File: config.mk
export PLATFORM = asap7
export DESIGN_NAME = fft_ostream
export DESIGN_NICKNAME = d
export VERILOG_FILES = /design/src/rtl/fft_pkg.sv /design/src/rtl/fft_ostream_bank.sv /design/src/rtl/fft_ostream.sv
export SDC_FILE = /design/constraint.sdc
export NUM_CORES = 2
export LEC_CHECK = 0
export BUFFER_PORTS_ARGS = -buffer_cell BUFx2_ASAP7_75t_R
export CORE_UTILIZATION = 35
export CORNER = TC
export CTS_BUF_LIST = BUFx4_ASAP7_75t_R
export DETAILED_ROUTE_END_ITERATION = 10
export PLACE_DENSITY = 0.62
export RECOVER_POWER = 100
export SLEW_MARGIN = 20
export SYNTH_ARGS = -nofsm -noshare
export SYNTH_HDL_FRONTEND = slang
export SYNTH_SLANG_ARGS = --single-unit
File: constraint.sdc
# times in ps, capacitances in fF
create_clock -name CLK -period 1030 [get_ports CLK]
set_input_delay 51.5 -clock CLK [delete_from_list [all_inputs] [get_ports CLK]]
set_output_delay 51.5 -clock CLK [all_outputs]
set_load 10 [all_outputs]
File: src/rtl/fft_pkg.sv
// Shared types and sizes for the FFT output stage: frame geometry, sample layout, capture states.
package fft_pkg;
    localparam int DW      = 16;
    localparam int NPT     = 64;
    localparam int LOG2NPT = 6;
    localparam int RD_LAT  = 1;

    localparam logic [LOG2NPT-2:0] LAST_BEAT = (LOG2NPT-1)'(NPT/2 - 1);
    localparam logic [LOG2NPT-1:0] LAST_IDX  = LOG2NPT'(NPT - 1);

    typedef struct packed {
        logic [DW-1:0] re;
        logic [DW-1:0] im;
    } sample_t;

    typedef enum logic [1:0] {
        C_IDLE = 2'd0,
        C_RUN  = 2'd1,
        C_DROP = 2'd2
    } cap_state_t;
endpackage

File: src/rtl/fft_ostream_bank.sv
// One frame of sample storage: even/odd pair written per beat, combinational read of any index.
// Latency: write visible the cycle after the beat; read is same-cycle. No backpressure.
module fft_ostream_bank
    import fft_pkg::*;
(
    input  logic               CLK,
    input  logic               i_we,
    input  logic [LOG2NPT-2:0] i_waddr,
    input  sample_t            i_wdat_even,
    input  sample_t            i_wdat_odd,
    input  logic [LOG2NPT-1:0] i_raddr,
    output sample_t            o_rdat
);
    sample_t r_mem [NPT];

    always_ff @(posedge CLK) begin
        if (i_we) begin
            r_mem[{i_waddr, 1'b0}] <= i_wdat_even;
            r_mem[{i_waddr, 1'b1}] <= i_wdat_odd;
        end
    end

    assign o_rdat = r_mem[i_raddr];
endmodule

File: src/rtl/fft_ostream.sv
// Captures 2-lane FFT result frames into ping-pong banks and replays them 1 sample/cycle in order.
// Latency: first sample valid the cycle after the last beat; drain stalls on OUT_READY, HOLD guards START.
// Optional FFT_OSTREAM_TAG_EN adds OUT_IDX/OUT_FRAME tags.
module fft_ostream
    import fft_pkg::*;
(
    input  logic              CLK,
    input  logic              RSTn,
    input  logic              DONE,
    input  logic              IN_SWAP,
    input  logic [2*DW-1:0]   DIN0,
    input  logic [2*DW-1:0]   DIN1,
    output logic              OUT_VALID,
    input  logic              OUT_READY,
    output logic [2*DW-1:0]   OUT_DATA,
    output logic              OUT_LAST,
    output logic              HOLD,
    output logic              OVF,
    input  logic              CLR_OVF
`ifdef FFT_OSTREAM_TAG_EN
    ,
    output logic [LOG2NPT-1:0] OUT_IDX,
    output logic [3:0]         OUT_FRAME
`endif
);
    logic [RD_LAT-1:0]  r_done_sr;
    cap_state_t         r_cstate;
    logic [LOG2NPT-2:0] r_beat;
    logic [1:0]         r_full;
    logic               r_wptr;
    logic               r_rptr;
    logic [LOG2NPT-1:0] r_ridx;
    logic               r_hold;
    logic               r_ovf;

    logic               w_cap_en, w_start, w_we, w_cap_done;
    logic               w_drop, w_part, w_rd_hs, w_rd_last;
    logic [LOG2NPT-2:0] w_waddr;
    sample_t            w_wdat_even, w_wdat_odd, w_rdat0, w_rdat1;

    assign w_cap_en    = r_done_sr[RD_LAT-1];
    // Idle with capture enable high is a frame start; this also covers back-to-back DONE bursts.
    assign w_start     = w_cap_en & (r_cstate == C_IDLE);
    assign w_drop      = w_start & r_full[r_wptr];
    assign w_part      = (r_cstate == C_RUN) & ~w_cap_en;
    assign w_we        = (w_start & ~r_full[r_wptr]) | (w_cap_en & (r_cstate == C_RUN));
    assign w_waddr     = (r_cstate == C_RUN) ? r_beat : '0;
    assign w_cap_done  = w_we & (w_waddr == LAST_BEAT);
    assign w_wdat_even = IN_SWAP ? sample_t'(DIN1) : sample_t'(DIN0);
    assign w_wdat_odd  = IN_SWAP ? sample_t'(DIN0) : sample_t'(DIN1);

    assign OUT_VALID   = r_full[r_rptr];
    assign w_rd_hs     = OUT_VALID & OUT_READY;
    assign w_rd_last   = w_rd_hs & (r_ridx == LAST_IDX);
    assign OUT_DATA    = OUT_VALID ? (r_rptr ? w_rdat1 : w_rdat0) : '0;
    assign OUT_LAST    = OUT_VALID & (r_ridx == LAST_IDX);
    assign HOLD        = r_hold;
    assign OVF         = r_ovf;

    fft_ostream_bank u_bank0 (
        .CLK(CLK), .i_we(w_we & ~r_wptr), .i_waddr(w_waddr),
        .i_wdat_even(w_wdat_even), .i_wdat_odd(w_wdat_odd),
        .i_raddr(r_ridx), .o_rdat(w_rdat0)
    );

    fft_ostream_bank u_bank1 (
        .CLK(CLK), .i_we(w_we & r_wptr), .i_waddr(w_waddr),
        .i_wdat_even(w_wdat_even), .i_wdat_odd(w_wdat_odd),
        .i_raddr(r_ridx), .o_rdat(w_rdat1)
    );

    always_ff @(posedge CLK or negedge RSTn) begin
        if (!RSTn) begin
            r_done_sr <= '0;
            r_cstate  <= C_IDLE;
            r_beat    <= '0;
            r_full    <= '0;
            r_wptr    <= 1'b0;
            r_rptr    <= 1'b0;
            r_ridx    <= '0;
            r_hold    <= 1'b0;
            r_ovf     <= 1'b0;
        end else begin
            r_done_sr <= (r_done_sr << 1) | RD_LAT'(DONE);

            case (r_cstate)
                C_IDLE: begin
                    if (w_drop) begin
                        r_cstate <= C_DROP;
                    end else if (w_start) begin
                        r_cstate <= C_RUN;
                        r_beat   <= r_beat + 1'b1;
                    end
                end
                C_RUN: begin
                    if (!w_cap_en) begin
                        r_cstate <= C_IDLE;
                        r_beat   <= '0;
                    end else if (r_beat == LAST_BEAT) begin
                        r_cstate <= C_IDLE;
                        r_beat   <= '0;
                        r_wptr   <= ~r_wptr;
                    end else begin
                        r_beat   <= r_beat + 1'b1;
                    end
                end
                C_DROP: begin
                    if (!w_cap_en) r_cstate <= C_IDLE;
                end
                default: r_cstate <= C_IDLE;
            endcase

            // Fill and free never hit the same bank: fill needs it empty, free needs it full.
            for (int b = 0; b < 2; b++) begin
                if (w_cap_done && r_wptr == 1'(b))
                    r_full[b] <= 1'b1;
                else if (w_rd_last && r_rptr == 1'(b))
                    r_full[b] <= 1'b0;
            end

            if (w_rd_hs) begin
                if (r_ridx == LAST_IDX) begin
                    r_ridx <= '0;
                    r_rptr <= ~r_rptr;
                end else begin
                    r_ridx <= r_ridx + 1'b1;
                end
            end

            r_hold <= r_full[r_wptr] | (r_cstate != C_IDLE);

            if (w_drop || w_part)
                r_ovf <= 1'b1;
            else if (CLR_OVF)
                r_ovf <= 1'b0;
        end
    end

`ifdef FFT_OSTREAM_TAG_EN
    logic [3:0] r_frame;

    always_ff @(posedge CLK or negedge RSTn) begin
        if (!RSTn)
            r_frame <= '0;
        else if (w_rd_last)
            r_frame <= r_frame + 1'b1;
    end

    assign OUT_IDX   = r_ridx;
    assign OUT_FRAME = r_frame;
`endif
endmodule
Yosys cells after proc, flatten, opt, wreduce, memory -nomap -nowiden:

Memory sizes are Yosys's and may differ from the RTL's.
Cells that the tools add are included.

* register bits: 20
* memory bits (writable): 4096
* input port bits: 70
* logic and storage cells: 89
* memories kept: 2

* add/subtract/negate cells: 2
* $lt $le $gt $ge: 2
* equal/unequal tests: 10
* multiplexer cells: 31
* bitwise logic cells: 17
* reductions and logical operators: 15

Memory list
* u_bank0.r_mem: words 64, width 32, rd ports 1, clocked after memory_dff 0, write ports 2, line fft_ostream_bank.sv:14 `sample_t r_mem [NPT];`
* u_bank1.r_mem: words 64, width 32, rd ports 1, clocked after memory_dff 0, write ports 2, line fft_ostream_bank.sv:14

Operators with widths (number)
* 32-bit 2-to-1 mux: 4
* 5-bit 2-to-1 mux: 5
* 1-bit 2-to-1 mux: 14
* 1-bit bitwise AND: 11
* 5-bit == test (second input constant): 2
* 2-bit 2-to-1 mux: 5
* 5-bit one-hot mux with 2 select lines: 1
* 2-bit nonzero test: 5
* 3-bit AND reduction: 3
* 6-bit by 1-bit adder with 6-bit output (second input constant): 1
* 6-bit == test (second input constant): 1
* 6-bit 2-to-1 mux: 1
* 2-bit inequality test (second input constant): 3
* 2-bit one-hot mux with 3 select lines: 1
* 5-bit by 1-bit adder with 5-bit output (second input constant): 1
* 1-bit logical AND: 4
* 1-bit by 2-bit < comparator with 1-bit output (second input constant): 2
* 1-bit NOT: 4
* 3-bit by 2-bit inequality test with 1-bit output (second input constant): 1
* 3-bit inequality test (second input constant): 1
* 2-bit by 1-bit == test with 1-bit output (second input constant): 1
* 2-bit == test (second input constant): 1
* 2-bit logical NOT: 1
* 1-bit bitwise OR: 2
* 2 further kinds: 2

Logic depth before layout (Yosys ltp):

* word-level depth: 8
* gate-level depth with buffers: 12
* gate-level depth less buffers: 7

Hierarchy:

Synthesis repeated with hierarchy kept, for this count alone.

* cells, all modules: 21577
* area total of the unflattened synthesis: 2735.820 sq um

By module, submodules not included
* fft_ostream_bank: times used 2, cells each 10610, area each 1349.481 sq um
* fft_ostream: times used 1, cells each 357, area each 36.858 sq um

Worst setup path before layout:

Ideal clock, no wire load.

* path kind: flip-flop to output port
* from: reg r_ridx[2]
* to: out OUT_DATA[12]
* arrival time: 381.6 ps
* data required time: 978.5 ps
* setup slack: 596.9 ps
* cell stages (with the launch flop): 10
* path buffers: 5
* cells stage by stage: DFFASRHQNx1 BUFx3 BUFx3 BUFx2 BUFx2 BUFx2 OR3x1 OA211x2 OR4x1 AO21x1

* cells in the longest elaborated chain, start to end: 3
* elaborated cells on any way between the ends: 4
* those cells by class: mux: 2; memory: 2

RTL lines
* start, declared: line fft_ostream.sv:32 `logic [LOG2NPT-1:0] r_ridx;`
* start signal, assigned: line fft_ostream.sv:126 `r_ridx <= r_ridx + 1'b1;`
* memory read 64 x 32 bit
* 32-bit 2-to-1 mux (*) (2 in a row): line fft_ostream.sv:55 `assign OUT_DATA = OUT_VALID ? (r_rptr ? w_rdat1 : w_rdat0) : '0;`
* end, declared: line fft_ostream.sv:15 `output logic [2*DW-1:0] OUT_DATA,`

Every way passes the cells marked *; elsewhere a longest branch is shown, timed or not.

Worst setup path after layout:

* from: reg r_ridx[0]
* to: out OUT_DATA[20]

The elaborated chain is that of the path after synthesis.

==> results by group <==
Run status
  • Status: finished, violations left
  • Failing checks: max-capacitance violations, max-slew violations

Die
  • Placeable Area: 8050 um^2
  • Row count: 332
  • I/O pins: 106
  • Die Area: 8420 um^2
  • Initial core utilization: 35.1%
  • Die height: 91.8 um
  • Die width: 91.8 um

Logic synthesis
  • Main combinational cell family by area after synthesis: compound AO/OA/AOI/OAI gates
  • #FFs+latches synth: 4116
  • Adder-Cell Fraction of Synth Area: 0%
  • Syn Inst Count: 22.2k
  • Simple-Gate Fraction of Synth Area: 16.4%
  • Mapped Area: 2820 um^2
  • XOR/XNOR Fraction of Synth Area: 0.0398%
  • Synth area leaders: DFFHQNx1 (42%), OA21x2 (15%), NAND2x1 (13%)
  • Compound-Gate Fraction of Synth Area: 32.1%
  • Ys async rst share: 0.486%
  • Top-count cell post-synth: OA21x2
  • Most used DFF post-synth: DFFHQNx1
  • Share of the synthesized area in the top cell type: 42.3%
  • Yosys cell types: 41
  • Syn_area_per_cell: 0.127 um^2
  • Post-synth top cells: OA21x2 (4282), DFFHQNx1 (4096), NAND2x1 (4091)
  • Area leader, netlist: DFFHQNx1
  • Yosys warnings: 1
  • Sequential area share after synthesis: 42.6%

Routing
  • DRC viols: 0
  • Total Wirelength: 88800 um
  • Detailed-route via count: 215k
  • Post-route ant nets: 0
  • DR WL/cell: 3.82 um
  • 1st-pass router iterations: 5
  • Initial drt markers: 4807
  • Vias/cell: 9.25

Min path
  • Worst Hold Class: in2reg
  • Worst hold path depth: 8
  • Hold path endpoint: u_bank0.r_mem[12][5]
  • Worst Hold Launch: DIN0[5]

CTS
  • CTS root buf: BUFx4
  • TritonCTS Buffers: 696
  • Number of buffers on the longest clock path: 4
  • H-Tree Depth: 6
  • CTS tree: done
  • Worst-skew pair later-pin latency: 198 ps
  • Clock-pin transition on the worst setup and hold timing paths: 19 ps
  • Clock sink count: 4116
  • Buffer count from post-CTS setup fixing: 0

STA
  • Post-layout min period: 1005 ps
  • Final period utilization: 97.6%
  • Achievable frequency: 995 MHz
  • Final Skew: 18.1 ps
  • Hold_ws: 34.5 ps
  • Final Slew Violations: 2647
  • Final Hold Fails: 0
  • Slew @ Worst Pin: 678 ps
  • Setup tns final: 0 ps
  • Slew headroom: -112%
  • RSZ-0062 raised after global routing: no
  • Final setup vio count: 0

Global routing
  • Congestion Overflow GR: 0
  • Vias in the first global route: 176k
  • Global-route wire length before repair: 121000 um
  • Largest net degree at the start of global routing: 143
  • Total track usage: 12.0%

Finish
  • Final Core Density: 35.8%
  • Area growth from synthesis to layout: 2.23%
  • Antenna diodes: 0
  • Fin nets: 21.8k
  • Fill cells: 36.9k
  • Share of cells above drive strength 1: 40.2%
  • Fin cells: 23.3k

Worst setup path
  • Worst Path Required: 979 ps
  • R2R cell count: 10
  • Critical-path cell list: BUFx2, BUFx6f, BUFx3, BUFx4, NAND2x1, OA211x2, OA33x2, AND3x1, OR4x1, AND2x2, AO22x1, BUFx2
  • Worst R2R End: u_bank0.r_mem[48][7]
  • Worst R2R Start: r_cstate[0]
  • Kind of critical path: reg2out
  • CP max FO: 112
  • Most frequent CP cell: BUFx2
  • Crit. End Element: output pin
  • Crit path DAT: 954 ps
  • CP max stage cell: BUFx4
  • Delay-heaviest family, CP: buffers and inverters
  • CP max stage delay: 98 ps
  • FF-to-FF setup slack: 56 ps
  • Worst setup SP type: register
  • Worst Path Buf+Inv: 5

Placed design
  • Placed cells: 21.7k
  • Port Buf Inserts: 105
  • Routability cong.: 0.587
  • HPWL Detailed: 47600 um

Flow run
  • MaxCap Viol Count: 1

Power and ir drop
  • Worst vdd ir: 0.00126 V
  • Pwr dens: 2910 nW/um^2
  • Design Power: 8.40 mW
  • Static leakage: 3210 nW
==> how the worst max path moves through the flow <==
| stage | start | end | slack (ps) | cells past startpoint |
|---|---|---|---|---|
| global placement | r_ridx[1] | OUT_DATA[27] | 312 | 9 |
| global route | r_ridx[0] | OUT_DATA[0] | 14 | 11 |
| finish | r_ridx[0] | OUT_DATA[20] | 25 | 12 |
| detailed placement | r_ridx[2] | OUT_DATA[25] | 326 | 9 |
| CTS | r_ridx[2] | OUT_DATA[25] | 93 | 9 |
| floorplan | r_ridx[2] | OUT_DATA[12] | 597 | 9 |
==> metrics by stage <==
step / worst slack, ps / cell area [um^2]
floorplan: 597 / 2820
global placement: 312 / 2740
detailed placement: 326 / 2750
CTS: 93.3 / 2890
global route: 13.9 / 2880
finish: 24.7 / 2880
==> flip-flops by register name (all words and copies together) (netlist names) <==
register	count
u_bank0.r_mem	2048
u_bank1.r_mem	2048
r_ridx	6
r_beat	5
r_cstate	2
r_full	2
HOLD	1
OVF	1
r_done_sr	1
r_rptr	1
r_wptr	1
==> logic make-up (layout without fill, tap and decap cells) <==
| group | count (synthesis) | after routing |
|---|---|---|
| XOR/XNOR | 7 | 7 |
| other | 1 | 20 |
| AND/OR/NAND/NOR | 5246 | 5246 |
| buffers and inverters | 4048 | 3889 |
| flip-flops | 4116 | 4116 |
| AO/OA/AOI/OAI | 8820 | 8820 |
==> layout by cell type, fill, tap and decap left out, types with 8 or more instances in the layout <==
master	Yosys	layout
AND2x2	495	495
AND3x1	137	137
AO21x1	2426	2362
AO21x2	0	64
AO221x1	46	46
AO22x2	9	8
AOI221x1	17	17
AOI22x1	111	111
BUFx10	0	18
BUFx2	2156	839
BUFx24	0	12
BUFx3	189	162
BUFx4	0	992
BUFx6f	6	49
DFFASRHQNx1	20	20
DFFHQNx1	4096	4096
INVx1	1689	1684
INVx2	2	94
INVx3	0	18
INVx4	0	8
NAND2x1	4091	4096
NOR2x1	89	89
OA211x2	1692	1692
OA21x2	4282	4282
OA33x2	109	109
OAI21x1	110	110
OR3x1	287	287
OR4x1	71	71
OR5x1	60	60
TIEHIx1	1	20
==> layout make-up <==
cell class | count | area, um^2 | share of cell area [%]
Tie cell | 20 | 0.875 | 0.0303
Clock buffer | 988 | 101 | 3.50
Tap cell | 1165 | 34.0 | 1.18
Clock inverter | 116 | 7.25 | 0.251
Inverter | 1691 | 74.3 | 2.57
Sequential cell | 4116 | 1200 | 41.7
Multi-Input combinational cell | 14100 | 1370 | 47.5
Timing Repair Buffer | 1094 | 94.6 | 3.28
==> worst reg2reg max path: stages, from the launching register on <==
cell and delay, ps:
DFFASRHQNx1 87, INVx1 40, AND2x2 41, AND3x1 57
BUFx2 256, NAND2x1 182, BUFx2 62, BUFx2 47
BUFx2 72, NAND2x1 84, OA21x2 27
==> where the power goes <==
group,total (mW),switching [mW],internal [mW]
Clock,3.48,1.76,1.72
Sequential,4.72,0.000441,4.72
Combinational,0.206,0.161,0.0425
==> routing by layer <==
metal / up-vias / GRT usage [%] / routed length [um] / part of all wire (%)
M6: 26 / 0.00364 / 62 / 0.070
M4: 1780 / 3.90 / 12700 / 14
M2: 123000 / 28.3 / 31800 / 36
M1: 73800 / - / - / -
M7: - / 0.0679 / 73 / 0.082
M3: 17000 / 24.1 / 41800 / 47
M5: 82 / 2.05 / 2270 / 2.6
==> what timing repair did <==
item,in CTS,in global routing
gates resized for setup,0,0
endpoints found under the hold margin,2474,0
hold buffers,453,0
Power figures use the tool's default switching activity.
